**src/rtl/mem_pkg.sv**
```systemverilog
`default_nettype none
// ============================================================================
//  Module      : mem_pkg
//  Description : Shared types and constants for the SRAM bus slave.
//                FSM state encoding, SRAM strobe bundle and the legal range
//                of the per-half-word access length.
//  Revision    : 1.0  initial release
// ============================================================================
package mem_pkg;

  // Transaction sequencer states
  typedef enum logic [1:0] {
    ST_IDLE   = 2'd0,
    ST_ACC_LO = 2'd1,
    ST_ACC_HI = 2'd2,
    ST_DONE   = 2'd3
  } state_t;

  // Active-low SRAM control strobes, bundled so they travel together
  typedef struct packed {
    logic ce_n;
    logic oe_n;
    logic we_n;
    logic lb_n;
    logic ub_n;
  } sram_strb_t;

  // All strobes deasserted
  localparam sram_strb_t c_strb_idle = 5'b11111;

  // Legal bounds for the access length; the lower bound leaves room for a
  // one-cycle setup, at least one write-pulse cycle and a one-cycle hold.
  localparam int c_wait_min = 3;
  localparam int c_wait_max = 15;

  // Which half-words a request touches: bit 0 = low half, bit 1 = high half.
  // Reads always fetch both halves; writes skip halves with no byte enabled.
  function automatic logic [1:0] halves_needed(input logic we,
                                               input logic [3:0] be);
    return {(~we) | (|be[3:2]), (~we) | (|be[1:0])};
  endfunction

endpackage
`default_nettype wire

```
**src/rtl/sram_io_reg.sv**
```systemverilog
`default_nettype none
// ============================================================================
//  Module      : sram_io_reg
//  Description : Output register bank for every SRAM-facing signal. Kept as
//                a plain flop per pin with no logic behind it so the flops
//                can be placed in the I/O cells.
//  Ports       : clk, rst_n          clock, async active-low reset
//                strb_d, addr_d,     next-cycle strobes, half-word address,
//                dq_o_d, dq_oe_d     write data and pad output enable
//                sram_*              registered pad outputs
//  Revision    : 1.0  initial release
// ============================================================================
module sram_io_reg
  import mem_pkg::*;
#(
  parameter int ADDR_W = 18
) (
  input  logic              clk,
  input  logic              rst_n,
  input  sram_strb_t        strb_d,
  input  logic [ADDR_W:0]   addr_d,
  input  logic [15:0]       dq_o_d,
  input  logic              dq_oe_d,
  output logic [ADDR_W:0]   sram_addr,
  output logic [15:0]       sram_dq_o,
  output logic              sram_dq_oe,
  output logic              sram_ce_n,
  output logic              sram_oe_n,
  output logic              sram_we_n,
  output logic              sram_lb_n,
  output logic              sram_ub_n
);

  sram_strb_t            strb_q;
  logic [ADDR_W:0]       addr_q;
  logic [15:0]           dq_o_q;
  logic                  dq_oe_q;

  // Reset drives every strobe inactive immediately, so an interrupted write
  // pulse is cut short without waiting for a clock edge.
  always_ff @(posedge clk or negedge rst_n) begin
    if (!rst_n) begin
      strb_q  <= c_strb_idle;
      addr_q  <= '0;
      dq_o_q  <= '0;
      dq_oe_q <= 1'b0;
    end else begin
      strb_q  <= strb_d;
      addr_q  <= addr_d;
      dq_o_q  <= dq_o_d;
      dq_oe_q <= dq_oe_d;
    end
  end

  assign sram_addr  = addr_q;
  assign sram_dq_o  = dq_o_q;
  assign sram_dq_oe = dq_oe_q;
  assign sram_ce_n  = strb_q.ce_n;
  assign sram_oe_n  = strb_q.oe_n;
  assign sram_we_n  = strb_q.we_n;
  assign sram_lb_n  = strb_q.lb_n;
  assign sram_ub_n  = strb_q.ub_n;

endmodule
`default_nettype wire

```
**src/rtl/mem_sram_slave.sv**
```systemverilog
`default_nettype none
// ============================================================================
//  Module      : mem_sram_slave
//  Description : Bus slave serving 32-bit word reads/writes from a 16-bit
//                asynchronous SRAM. Each request becomes up to two half-word
//                accesses (low half first) of WAIT_CYCLES clocks each,
//                followed by a one-cycle bus_ack.
//  Ports       : clk, rst_n                      clock, async active-low reset
//                bus_req/we/addr/wdata/be        request from the bus master
//                bus_rdata, bus_ack              response to the bus master
//                sram_addr, sram_dq_o/_i/_oe     SRAM address and data pads
//                sram_ce_n/oe_n/we_n/lb_n/ub_n   SRAM strobes (active low)
//  Revision    : 1.0  initial release
// ============================================================================
module mem_sram_slave
  import mem_pkg::*;
#(
  parameter int ADDR_W      = 18,
  parameter int WAIT_CYCLES = 3
) (
  input  logic              clk,
  input  logic              rst_n,
  input  logic              bus_req,
  input  logic              bus_we,
  input  logic [ADDR_W-1:0] bus_addr,
  input  logic [31:0]       bus_wdata,
  input  logic [3:0]        bus_be,
  output logic [31:0]       bus_rdata,
  output logic              bus_ack,
  output logic [ADDR_W:0]   sram_addr,
  output logic [15:0]       sram_dq_o,
  input  logic [15:0]       sram_dq_i,
  output logic              sram_dq_oe,
  output logic              sram_ce_n,
  output logic              sram_oe_n,
  output logic              sram_we_n,
  output logic              sram_lb_n,
  output logic              sram_ub_n
);

  generate
    if (WAIT_CYCLES < c_wait_min || WAIT_CYCLES > c_wait_max) begin : g_bad_wait
      $error("mem_sram_slave: WAIT_CYCLES out of range 3..15");
    end
  endgenerate

  // Counter value loaded at the start of each access; it counts down to 0,
  // so the access cycle index is k = c_cnt_last - cnt.
  localparam logic [3:0] c_cnt_last = 4'(WAIT_CYCLES - 1);

  state_t              state_q,   state_d;
  logic [3:0]          cnt_q,     cnt_d;
  logic [ADDR_W-1:0]   addr_q,    addr_d;
  logic                we_q,      we_d;
  logic [31:0]         wdata_q,   wdata_d;
  logic [3:0]          be_q,      be_d;
  logic                need_hi_q, need_hi_d;
  logic [31:0]         rdata_q,   rdata_d;
  logic                ack_q,     ack_d;
  logic [1:0]          need;

  // Pad values for the next cycle, registered inside sram_io_reg
  sram_strb_t          io_strb_d;
  logic [ADDR_W:0]     io_addr_d;
  logic [15:0]         io_dq_d;
  logic                io_dq_oe_d;
  logic                acc_d;
  logic                half_d;
  logic [1:0]          be_half_d;

  // --------------------------------------------------------------------------
  // Sequencer: request latch, access counter and read data capture
  // --------------------------------------------------------------------------
  always_comb begin
    state_d   = state_q;
    cnt_d     = cnt_q;
    addr_d    = addr_q;
    we_d      = we_q;
    wdata_d   = wdata_q;
    be_d      = be_q;
    need_hi_d = need_hi_q;
    rdata_d   = rdata_q;
    need      = halves_needed(bus_we, bus_be);

    case (state_q)
      ST_IDLE: begin
        if (bus_req) begin
          addr_d    = bus_addr;
          we_d      = bus_we;
          wdata_d   = bus_wdata;
          be_d      = bus_be;
          need_hi_d = need[1];
          cnt_d     = c_cnt_last;
          if (need[0]) begin
            state_d = ST_ACC_LO;
          end else if (need[1]) begin
            state_d = ST_ACC_HI;
          end else begin
            state_d = ST_DONE;
          end
        end
      end

      ST_ACC_LO: begin
        if (cnt_q == 4'd0) begin
          // Last cycle of the access: the SRAM output has settled for
          // WAIT_CYCLES-1 cycles since oe_n fell.
          if (!we_q) begin
            rdata_d[15:0] = sram_dq_i;
          end
          cnt_d   = c_cnt_last;
          state_d = need_hi_q ? ST_ACC_HI : ST_DONE;
        end else begin
          cnt_d = cnt_q - 4'd1;
        end
      end

      ST_ACC_HI: begin
        if (cnt_q == 4'd0) begin
          if (!we_q) begin
            rdata_d[31:16] = sram_dq_i;
          end
          state_d = ST_DONE;
        end else begin
          cnt_d = cnt_q - 4'd1;
        end
      end

      ST_DONE: begin
        state_d = ST_IDLE;
      end

      default: begin
        state_d = ST_IDLE;
      end
    endcase

    ack_d = (state_d == ST_DONE);
  end

  // --------------------------------------------------------------------------
  // Pad values derived from the *next* state so that, once registered, the
  // strobes line up exactly with the cycles spent in each access state.
  // --------------------------------------------------------------------------
  always_comb begin
    acc_d      = (state_d == ST_ACC_LO) || (state_d == ST_ACC_HI);
    half_d     = (state_d == ST_ACC_HI);
    be_half_d  = half_d ? be_d[3:2] : be_d[1:0];
    io_strb_d  = c_strb_idle;
    io_addr_d  = '0;
    io_dq_d    = '0;
    io_dq_oe_d = 1'b0;

    if (acc_d) begin
      io_strb_d.ce_n = 1'b0;
      io_addr_d      = {addr_d, half_d};
      if (we_d) begin
        io_dq_oe_d     = 1'b1;
        io_dq_d        = half_d ? wdata_d[31:16] : wdata_d[15:0];
        io_strb_d.lb_n = ~be_half_d[0];
        io_strb_d.ub_n = ~be_half_d[1];
        // Write pulse excludes the first and last cycle so address and data
        // are stable one cycle either side of it.
        io_strb_d.we_n = (cnt_d == 4'd0) || (cnt_d == c_cnt_last);
      end else begin
        io_strb_d.oe_n = 1'b0;
        io_strb_d.lb_n = 1'b0;
        io_strb_d.ub_n = 1'b0;
      end
    end
  end

  always_ff @(posedge clk or negedge rst_n) begin
    if (!rst_n) begin
      state_q   <= ST_IDLE;
      cnt_q     <= '0;
      addr_q    <= '0;
      we_q      <= 1'b0;
      wdata_q   <= '0;
      be_q      <= '0;
      need_hi_q <= 1'b0;
      rdata_q   <= '0;
      ack_q     <= 1'b0;
    end else begin
      state_q   <= state_d;
      cnt_q     <= cnt_d;
      addr_q    <= addr_d;
      we_q      <= we_d;
      wdata_q   <= wdata_d;
      be_q      <= be_d;
      need_hi_q <= need_hi_d;
      rdata_q   <= rdata_d;
      ack_q     <= ack_d;
    end
  end

  assign bus_rdata = rdata_q;
  assign bus_ack   = ack_q;

  sram_io_reg #(
    .ADDR_W (ADDR_W)
  ) u_io (
    .clk        (clk),
    .rst_n      (rst_n),
    .strb_d     (io_strb_d),
    .addr_d     (io_addr_d),
    .dq_o_d     (io_dq_d),
    .dq_oe_d    (io_dq_oe_d),
    .sram_addr  (sram_addr),
    .sram_dq_o  (sram_dq_o),
    .sram_dq_oe (sram_dq_oe),
    .sram_ce_n  (sram_ce_n),
    .sram_oe_n  (sram_oe_n),
    .sram_we_n  (sram_we_n),
    .sram_lb_n  (sram_lb_n),
    .sram_ub_n  (sram_ub_n)
  );

endmodule
`default_nettype wire

```
**config.mk**
```make
export PLATFORM = asap7
export DESIGN_NAME = mem_sram_slave
export DESIGN_NICKNAME = d
export VERILOG_FILES = /design/src/rtl/mem_pkg.sv /design/src/rtl/sram_io_reg.sv /design/src/rtl/mem_sram_slave.sv
export SDC_FILE = /design/constraint.sdc
export NUM_CORES = 1
export LEC_CHECK = 0
export BUFFER_PORTS_ARGS = -buffer_cell BUFx2_ASAP7_75t_R
export CAP_MARGIN = 20
export CORE_MARGIN = 2
export CORE_UTILIZATION = 55
export CORNER = BC
export CTS_BUF_LIST = BUFx8_ASAP7_75t_R BUFx16f_ASAP7_75t_R
export CTS_CLUSTER_SIZE = 30
export DETAILED_ROUTE_END_ITERATION = 7
export GPL_TIMING_DRIVEN = 0
export PLACE_DENSITY = 0.81
export SYNTH_ARGS = -nofsm -noshare
export SYNTH_HDL_FRONTEND = slang
export SYNTH_SLANG_ARGS = --single-unit
```
**constraint.sdc**
```tcl
# times in ps, capacitances in fF
create_clock -name clk -period 242 [get_ports clk]
set_input_delay 36.3 -clock clk [delete_from_list [all_inputs] [get_ports clk]]
set_output_delay 36.3 -clock clk [all_outputs]
set_load 2 [all_outputs]
```
==> impl_metrics.toml, run 1 <==
[run_status]
status = "complete, no violations"

[sta]
worst_slew_pin_slew_ps = 112
finalHoldViolations = 0
period_needed_ps = 218
skew_ps = 4.53
fmax_mhz = 4590
setup_viol = 0
relSlewSlack_pct = 65.1
rsz0062_at_grt = "false"
holdWs_ps = 2.82
slew_violations = 0
finalCritPeriodShare_pct = 90.0

[route]
drc = 0
totalWireLength_um = 1960
ant_nets = 0
drt-m2-wl_um = 626
wl_m3_um = 984
route.m4.wl_um = 233
wl_per_cell_um = 1.95
drt-pass1-iter-count = 4
viasPerCell = 6.25
num_vias = 6271
drt_iter0_markers = 186

[power_and_ir_drop]
power_density_nw_per_um2 = 40100
p_int_mw = 3.15
swShare_pct = 33.2
sequentialPowerShare_pct = 33.4
clkPwrFrac_pct = 23.9
p_leak_nw = 55.4
ir_drop_uv = 11200
fin_total_pwr_mw = 4.72
comb_power_share_pct = 42.7
switching_power_mw = 1.57

[global_routing]
grt_pass1_vias = 6010
grt-ovfl-total = 0
grtUsageTotal_pct = 8.88
grt_first_pass_wirelength_um = 3050
grt_max_degree = 65

[cells_and_area]
area_growth_pct = 37.2
drive_above_1_share_pct = 41.0
final_area_um2 = 118
final_net_count = 975
antenna_cells = 0
multiInputGateArea_um2 = 27.5
final_cells = 1004
seqCellArea_um2 = 51.6
n_fill_cell = 667
fin_util_pct = 78.1

[worst_setup_path]
path_cells = "AND4x1 -> BUFx6f -> AOI211x1 -> OR4x2 -> INVx5 -> BUFx12f -> OA21x2"
crit_arrival_ps = 259
cp-start-kind = "flip-flop"
path_max_fanout = 10
ff2ff_path_depth = 7
critical_path_buf_inv_count = 3
cp_slowest_cell = "DFFASRHQNx1"
critPathCaptureType = "flip-flop"
regToRegSetupSlack_ps = 24
slowest_delay_ps = 53
cp_num_cells = 7
cpLargestDelayFamily = "simple AND/OR/NAND/NOR gates"
cp_data_required_time_ps = 283
worstSetupPathType = "reg2reg"

[logic_synthesis]
ys_seq_area_share_pct = 60.0
synthFlopType = "DFFASRHQNx1"
synth_top_cell_area_share_pct = 60.0
yosys-top-cells-count = "136 x DFFASRHQNx1, 84 x INVx1, 76 x OA21x2"
synth.most_common_cell = "DFFASRHQNx1"
postSynthAreaPerCell_um2 = 0.163
syn_inst = 528
netlist-cell-type-count = 35
ys_ff_latch = 136
async_reset_ff_share_pct = 100
yosysWarnings = 1
post-synth-top-area-cell = "DFFASRHQNx1"
synth_area_um2 = 85.9
synth_area_leaders = "DFFASRHQNx1 60%, OA21x2 9.0%, NAND2x1 5.8%"

[run]
drv_cap = 0

[clocking]
cts_buffers = 17
root_buffer = "BUFx8"
path_clk_slew_ps = 9
cts_setup_buffers = 0
cts_sinks = 136
cts_max_level = 4
ctsResizeCount = 0
clk-insertion-delay-late_ps = 59
clock_path_buffers = 2
cts_tree = "done"

[place]
place_area_um2 = 106
dp_hpwl_um = 1420
portBuffers = 146
place_inst = 901
globalplace.congestion = 0.594

[hold_path]
hp-class = "in2async"

[floorplanning]
pin_count = 148
die_area_um2 = 272
die_w_um = 16.5
row_count = 45
core_area_um2 = 151
dieHeight_um = 16.5
initial_core_util_pct = 56.9
[repair_timing]
item	in CTS	in global routing
endpoints found under the hold margin	95	0
hold buffers	71	0
setup endpoints to repair	0	0
[flip-flops by register name, indices dropped and copies added (netlist names), 2 cells and up]
name and cells:
addr_q 18, be_q 4, bus_rdata 32, cnt_q 4
state_q 2, u_io.sram_addr 19, u_io.sram_dq_o 16, wdata_q 32
[final cells by class]
| class | instances | area share (%) |
|---|---|---|
| Buffer | 31 | 2.52 |
| Clock buffer | 23 | 5.40 |
| Clock inverter | 9 | 0.483 |
| Inverter | 86 | 3.25 |
| Multi-Input combinational cell | 274 | 23.3 |
| Sequential cell | 136 | 43.8 |
| Tap cell | 90 | 2.23 |
| Tie cell | 136 | 5.05 |
| Timing Repair Buffer | 219 | 14.0 |
[worst reg2reg max path, stage delays in order, from the launching register on]
cell         delay [ps]
DFFASRHQNx1          53
AND4x1               30
BUFx6f               17
AOI211x1             14
OR4x2                40
INVx5                15
BUFx12f              17
OA21x2               18
[power by group through the flow]
stage                     logic (mW)  registers (mW)  clock network (mW)
after floorplan                 1.55            1.57                   0
after global placement          1.95            1.59                   0
after detailed placement        1.98            1.59                   0
after CTS                       2.01            1.58                1.14
after global routing            2.10            1.59                1.16
final                           2.02            1.57                1.13
[path summary, 6_finish.rpt]
check,startpoint,to
hold reg to reg,be_q[1]$_DFF_PN0_,be_q[1]$_DFF_PN0_
hold / removal,rst_n,addr_q[6]$_DFF_PN0_
min in group clk,sram_dq_i[3],bus_rdata[19]$_DFFE_PN0P_
setup / recovery,cnt_q[2]$_DFF_PN0_,u_io.sram_addr[12]$_DFF_PN0_
setup reg to reg,cnt_q[2]$_DFF_PN0_,u_io.sram_addr[12]$_DFF_PN0_
max in group asynchronous,rst_n,u_io.sram_we_n$_DFF_PN1_
[layout by cell type, fill, tap and decap left out, types with 5 or more instances in the layout]
| cell type | n |
|---|---|
| AO21x1 | 36 |
| AO32x1 | 18 |
| BUFx16f | 18 |
| BUFx2 | 232 |
| BUFx3 | 9 |
| BUFx6f | 5 |
| BUFx8 | 7 |
| DFFASRHQNx1 | 136 |
| INVx1 | 86 |
| INVx3 | 5 |
| NAND2x1 | 57 |
| NOR2x1 | 43 |
| OA21x2 | 76 |
| TIEHIx1 | 136 |
[metal layers]
layer,global-route usage (%),vias up,part of all wire [%]
M7,0,-,0
M6,0,0,0
M5,3.64,0,6.0
M4,3.95,113,12
M3,18.3,481,50
M2,17.6,3368,32
M1,-,2309,-
[metrics by stage]
stage	setup slack [ps]	TNS, ps
after floorplan	39.8	0
after global placement	-32.8	-153
after detailed placement	30.3	0
after CTS	26.7	0
after global routing	17.5	0
final	24.1	0
[kinds of logic (layout without fill, tap and decap cells)]
logic type      Yosys count  after routing  share of synthesized area (%)
compound gates          150            150                           18.8
flops                   136            136                           60.0
simple gates            123            123                           13.0
buf+inv                 117            368                           7.93
other cells               1            136                         0.0509
xor+xnor                  1              1                          0.187
No activity file was read; power rests on OpenSTA's default activity.
==> inputs of run 2 (changes only) <==
CELL_PAD_IN_SITES_DETAIL_PLACEMENT = 1   (was default)
CELL_PAD_IN_SITES_GLOBAL_PLACEMENT = 1   (was default)
CORE_UTILIZATION = 45   (was 55)
PLACE_DENSITY = default   (was 0.81)
PLACE_DENSITY_LB_ADDON = 0.1   (was default)
==> impl_metrics.toml, run 2 (synthesis results as in run 1) <==
[worst_setup_path]
slowest_delay_ps = 53
cp-start-kind = "flip-flop"
cp_slowest_cell = "DFFASRHQNx1"
cpLargestDelayFamily = "simple AND/OR/NAND/NOR gates"
critPathCaptureType = "flip-flop"
path_max_fanout = 10
worstSetupPathType = "reg2reg"
path_cells = "AND4x1 -> BUFx6f -> AOI211x1 -> OR4x2 -> INVx5 -> BUFx12f -> OA21x2"
critical_path_buf_inv_count = 3
cp_data_required_time_ps = 284
crit_arrival_ps = 263

[clocking]
cts_sinks = 136
cts_buffers = 17
path_clk_slew_ps = 9
cts_tree = "done"
clk-insertion-delay-late_ps = 59
root_buffer = "BUFx8"
clock_path_buffers = 2
cts_max_level = 4

[cells_and_area]
final_common_cell = "BUFx2"
final_net_count = 976
final_cells = 1015
n_fill_cell = 1375
fin_util_pct = 63.6
most-common-layout-cells = "233 x BUFx2, 136 x DFFASRHQNx1, 136 x TIEHIx1"
area_growth_pct = 37.2
antenna_cells = 0
drive_above_1_share_pct = 41.2

[power_and_ir_drop]
swShare_pct = 34.0
power_density_nw_per_um2 = 39700
clkPwrFrac_pct = 23.3
comb_power_share_pct = 43.0
ir_drop_uv = 11200
p_leak_nw = 55.2
sequentialPowerShare_pct = 33.6
fin_total_pwr_mw = 4.68
switching_power_mw = 1.59
p_int_mw = 3.09

[route]
totalWireLength_um = 2150
drc = 0
drt_iter0_markers = 132
wl_per_cell_um = 2.11
drt-pass1-iter-count = 4
viasPerCell = 6.12
ant_nets = 0
num_vias = 6212

[place]
place_inst = 911
dp_hpwl_um = 1570
portBuffers = 146
globalplace.congestion = 0.559

[sta]
relSlewSlack_pct = 68.9
finalHoldViolations = 0
slew_violations = 0
worst_slew_pin_slew_ps = 99.5
skew_ps = 4.65
period_needed_ps = 221
finalCritPeriodShare_pct = 91.5
setup_viol = 0
fmax_mhz = 4520
rsz0062_at_grt = "false"

[run]
drv_cap = 0

[global_routing]
grtUsageTotal_pct = 8.38
grt_max_degree = 56
grt_first_pass_wirelength_um = 3430
grt-ovfl-total = 0
grt_pass1_vias = 6334

[run_status]
status = "complete, no violations"

[floorplanning]
dieHeight_um = 17.8
core_area_um2 = 185
row_count = 50
die_w_um = 17.8
die_area_um2 = 317
pin_count = 148
initial_core_util_pct = 46.4

[hold_path]
hp-class = "in2reg"
[run 2: cell types whose count changed in the layout (fill, tap and decap cells not counted)]
| cell | previous run | this run |
|---|---|---|
| BUFx8 | 7 | 3 |
| INVx2 | 3 | 5 |
| INVx4 | 0 | 2 |
| INVx5 | 1 | 3 |
| BUFx2 | 232 | 233 |
| INVx1 | 86 | 85 |
| INVx3 | 5 | 4 |
[run 2: power by group through the flow]
stage	clock, mW	sequential, mW	combinational [mW]
2_1_floorplan	0	1.57	1.55
3_3_place_gp	0	1.59	1.96
3_5_place_dp	0	1.59	2.00
4_1_cts	1.10	1.58	2.03
5_1_grt	1.13	1.59	2.12
6_report	1.09	1.58	2.01
[run 2: cell type report]
| type | count | area, um^2 | area share [%] |
|---|---|---|---|
| inverters | 86 | 3.83 | 3.25 |
| clock buffers | 19 | 5.66 | 4.80 |
| well taps | 100 | 2.92 | 2.47 |
| repair buffers | 220 | 16.5 | 14.0 |
| clock inverters | 13 | 0.948 | 0.804 |
| flip-flops and latches | 136 | 51.6 | 43.7 |
| multi-input cells | 274 | 27.5 | 23.3 |
| plain buffers | 31 | 2.97 | 2.52 |
| tie cells | 136 | 5.95 | 5.05 |
[run 2: per-stage QoR]
stage	setup WS, ps	hold slack [ps]	instance area [um^2]	TNS (ps)
finish	20.6	2.78	118	0
global route	13.4	1.34	118	0
CTS	23.6	1.85	118	0
detailed placement	28.1	38.9	106	0
global placement	-32.0	38.8	105	-150
floorplan	39.8	10.5	91.8	0
[run 2: final timing paths]
check | startpoint | to | slack (ps) | cells past startpoint
worst max-delay path | cnt_q[2]$_DFF_PN0_ | u_io.sram_addr[9]$_DFF_PN0_ | 21 | 7
worst min-delay path | bus_we | we_q$_DFF_PN0_ | 3 | 2
worst max register to register | cnt_q[2]$_DFF_PN0_ | u_io.sram_addr[9]$_DFF_PN0_ | 21 | 7
worst min register to register | be_q[1]$_DFF_PN0_ | be_q[1]$_DFF_PN0_ | 39 | 1
max in group asynchronous | rst_n | bus_rdata[4]$_DFFE_PN0P_ | 134 | 5
min in group asynchronous | rst_n | addr_q[10]$_DFF_PN0_ | 6 | 3
[run 2: timing repair]
item,4_1_cts,5_1_grt
endpoints found under the setup margin,0,0
hold buffers,72,0
endpoints found under the hold margin,113,0
setup buffers,0,0
resized for setup,0,0
[run 2: worst register-to-register path: stages, from the launching register on]
cell and delay (ps):
DFFASRHQNx1 53, AND4x1 30, BUFx6f 17, AOI211x1 16, OR4x2 39, INVx5 15, BUFx12f 17, OA21x2 19
[run 2: layer usage]
metal  global-route usage, %  vias up  wire length, um
M1                         -     2311                -
M2                      16.4     3453              738
M3                      17.6      335             1100
M4                      3.62      113              185
M5                      3.32        0              121
M6                         0        0                0
M7                         0        -                0
==> inputs of run 3 (changes only) <==
PLACE_DENSITY = 0.81   (was default)
PLACE_DENSITY_LB_ADDON = default   (was 0.1)
==> impl_metrics.toml, run 3 (synthesis results as in run 1) <==
[power_and_ir_drop]
ir_drop_uv = 9660
power_density_nw_per_um2 = 39900
p_leak_nw = 55.1
fin_total_pwr_mw = 4.69

[route]
drt_iter0_markers = 140
drt-pass1-iter-count = 4
totalWireLength_um = 2210
viasPerCell = 6.28
drc = 0
ant_nets = 0
num_vias = 6353
wl_per_cell_um = 2.18

[clocking]
cts_sinks = 136
cts_tree = "done"
clk-insertion-delay-late_ps = 58
cts_buffers = 17
ctsResizeCount = 0
cts_max_level = 4
root_buffer = "BUFx8"
clock_path_buffers = 2
cts_setup_buffers = 0
path_clk_slew_ps = 10

[floorplanning]
core_area_um2 = 185
pin_count = 148
dieHeight_um = 17.8
die_area_um2 = 317
die_w_um = 17.8
initial_core_util_pct = 46.4
row_count = 50

[worst_setup_path]
slowest_delay_ps = 53
critPathCaptureType = "flip-flop"
critical_path_buf_inv_count = 2
crit_arrival_ps = 263
path_cells = "AND4x1 -> BUFx6f -> AOI21x1 -> AOI211x1 -> BUFx2 -> AO32x1"
crit_start = "cnt_q[2]$_DFF_PN0_"
path_max_fanout = 10
cp-start-kind = "flip-flop"
worstSetupPathType = "reg2reg"
cp_slowest_cell = "DFFASRHQNx1"
r2r-start = "cnt_q[2]$_DFF_PN0_"
cp_data_required_time_ps = 284
cpLargestDelayFamily = "compound AO/OA/AOI/OAI gates"

[sta]
timing.final.ws_setup_ps = 21.1
period_needed_ps = 221
setup_viol = 0
finalHoldViolations = 0
worst_slew_pin_slew_ps = 80.7
finalCritPeriodShare_pct = 91.3
skew_ps = 4.54
relSlewSlack_pct = 74.8
fmax_mhz = 4530
slew_violations = 0
rsz0062_at_grt = "false"

[hold_path]
hp-class = "in2reg"
hold_start = "bus_we"

[cells_and_area]
antenna_cells = 0
most-common-layout-cells = "232 x BUFx2, 136 x DFFASRHQNx1, 136 x TIEHIx1"
drive_above_1_share_pct = 40.9
final_net_count = 975
final_common_cell = "BUFx2"
fin_util_pct = 63.6
area_growth_pct = 37.0

[global_routing]
grt_use_m2_pct = 16.7
grt_first_pass_wirelength_um = 3500
grt_max_degree = 62
grtUsageTotal_pct = 8.59
use_m4_pct = 3.76
grt_pass1_vias = 6427
use_m3_pct = 18.5
grt-ovfl-total = 0
grt_busiest_layer = "M3"

[place]
dp_hpwl_um = 1590
dpl_worst_slack_ps = 28.3
globalplace.congestion = 0.568
portBuffers = 146

[run]
drv_cap = 0

[run_status]
status = "complete, no violations"
[run 3: worst paths after layout]
path / depth (start not counted) / to / slack, ps
worst max-delay path: 6 / u_io.sram_dq_o[14]$_DFF_PN0_ / 21
worst min-delay path: 2 / we_q$_DFF_PN0_ / 3
worst max register to register: 6 / u_io.sram_dq_o[14]$_DFF_PN0_ / 21
worst min register to register: 1 / be_q[0]$_DFF_PN0_ / 40
max in group asynchronous: 3 / u_io.sram_we_n$_DFF_PN1_ / 190
min in group asynchronous: 3 / u_io.sram_dq_o[12]$_DFF_PN0_ / 3
[run 3: power breakdown]
group          internal [mW]  switching, mW  total, mW  leakage [nW]
sequential              1.39          0.181       1.58          15.8
combinational           1.00           1.03       2.03          33.0
clock                  0.700          0.381       1.08          6.25
total                   3.10           1.59       4.69          55.1
[run 3: worst register-to-register path, delay by kind of cell, from the launching register on]
family | cells | stage delay [ps]
AO/OA/AOI/OAI | 3 | 73
flip-flops | 1 | 53
buffers and inverters | 2 | 49
AND/OR/NAND/NOR | 1 | 30
[run 3: stage by stage]
step	TNS, ps	hold slack (ps)	instances	cell area (um^2)
after CTS	0	2.31	1012	118
after floorplan	0	10.5	663	91.8
after detailed placement	0	40.1	911	106
final	0	3.18	1012	118
after global placement	-177	39.0	909	105
after global routing	0	2.41	1012	118
[run 3: layout make-up]
type,instances,area [um^2]
clock buffers,20,5.83
flip-flops and latches,136,51.6
repair buffers,219,16.5
tie cells,136,5.95
well taps,100,2.92
plain buffers,31,2.97
multi-input cells,274,27.5
fillers,1374,67.5
clock inverters,10,0.671
inverters,86,3.83
[run 3: per-layer routing]
metal | part of all wire [%] | wire length (um)
M6 | 0 | 0
M4 | 10 | 230
M7 | 0 | 0
M3 | 52 | 1160
M5 | 4.4 | 97
M2 | 33 | 725
[run 3: repair_timing]
| item | 4_1_cts | 5_1_grt |
|---|---|---|
| hold buffers | 71 | 0 |
| setup endpoints to repair | 0 | 0 |
| endpoints found under the hold margin | 99 | 0 |
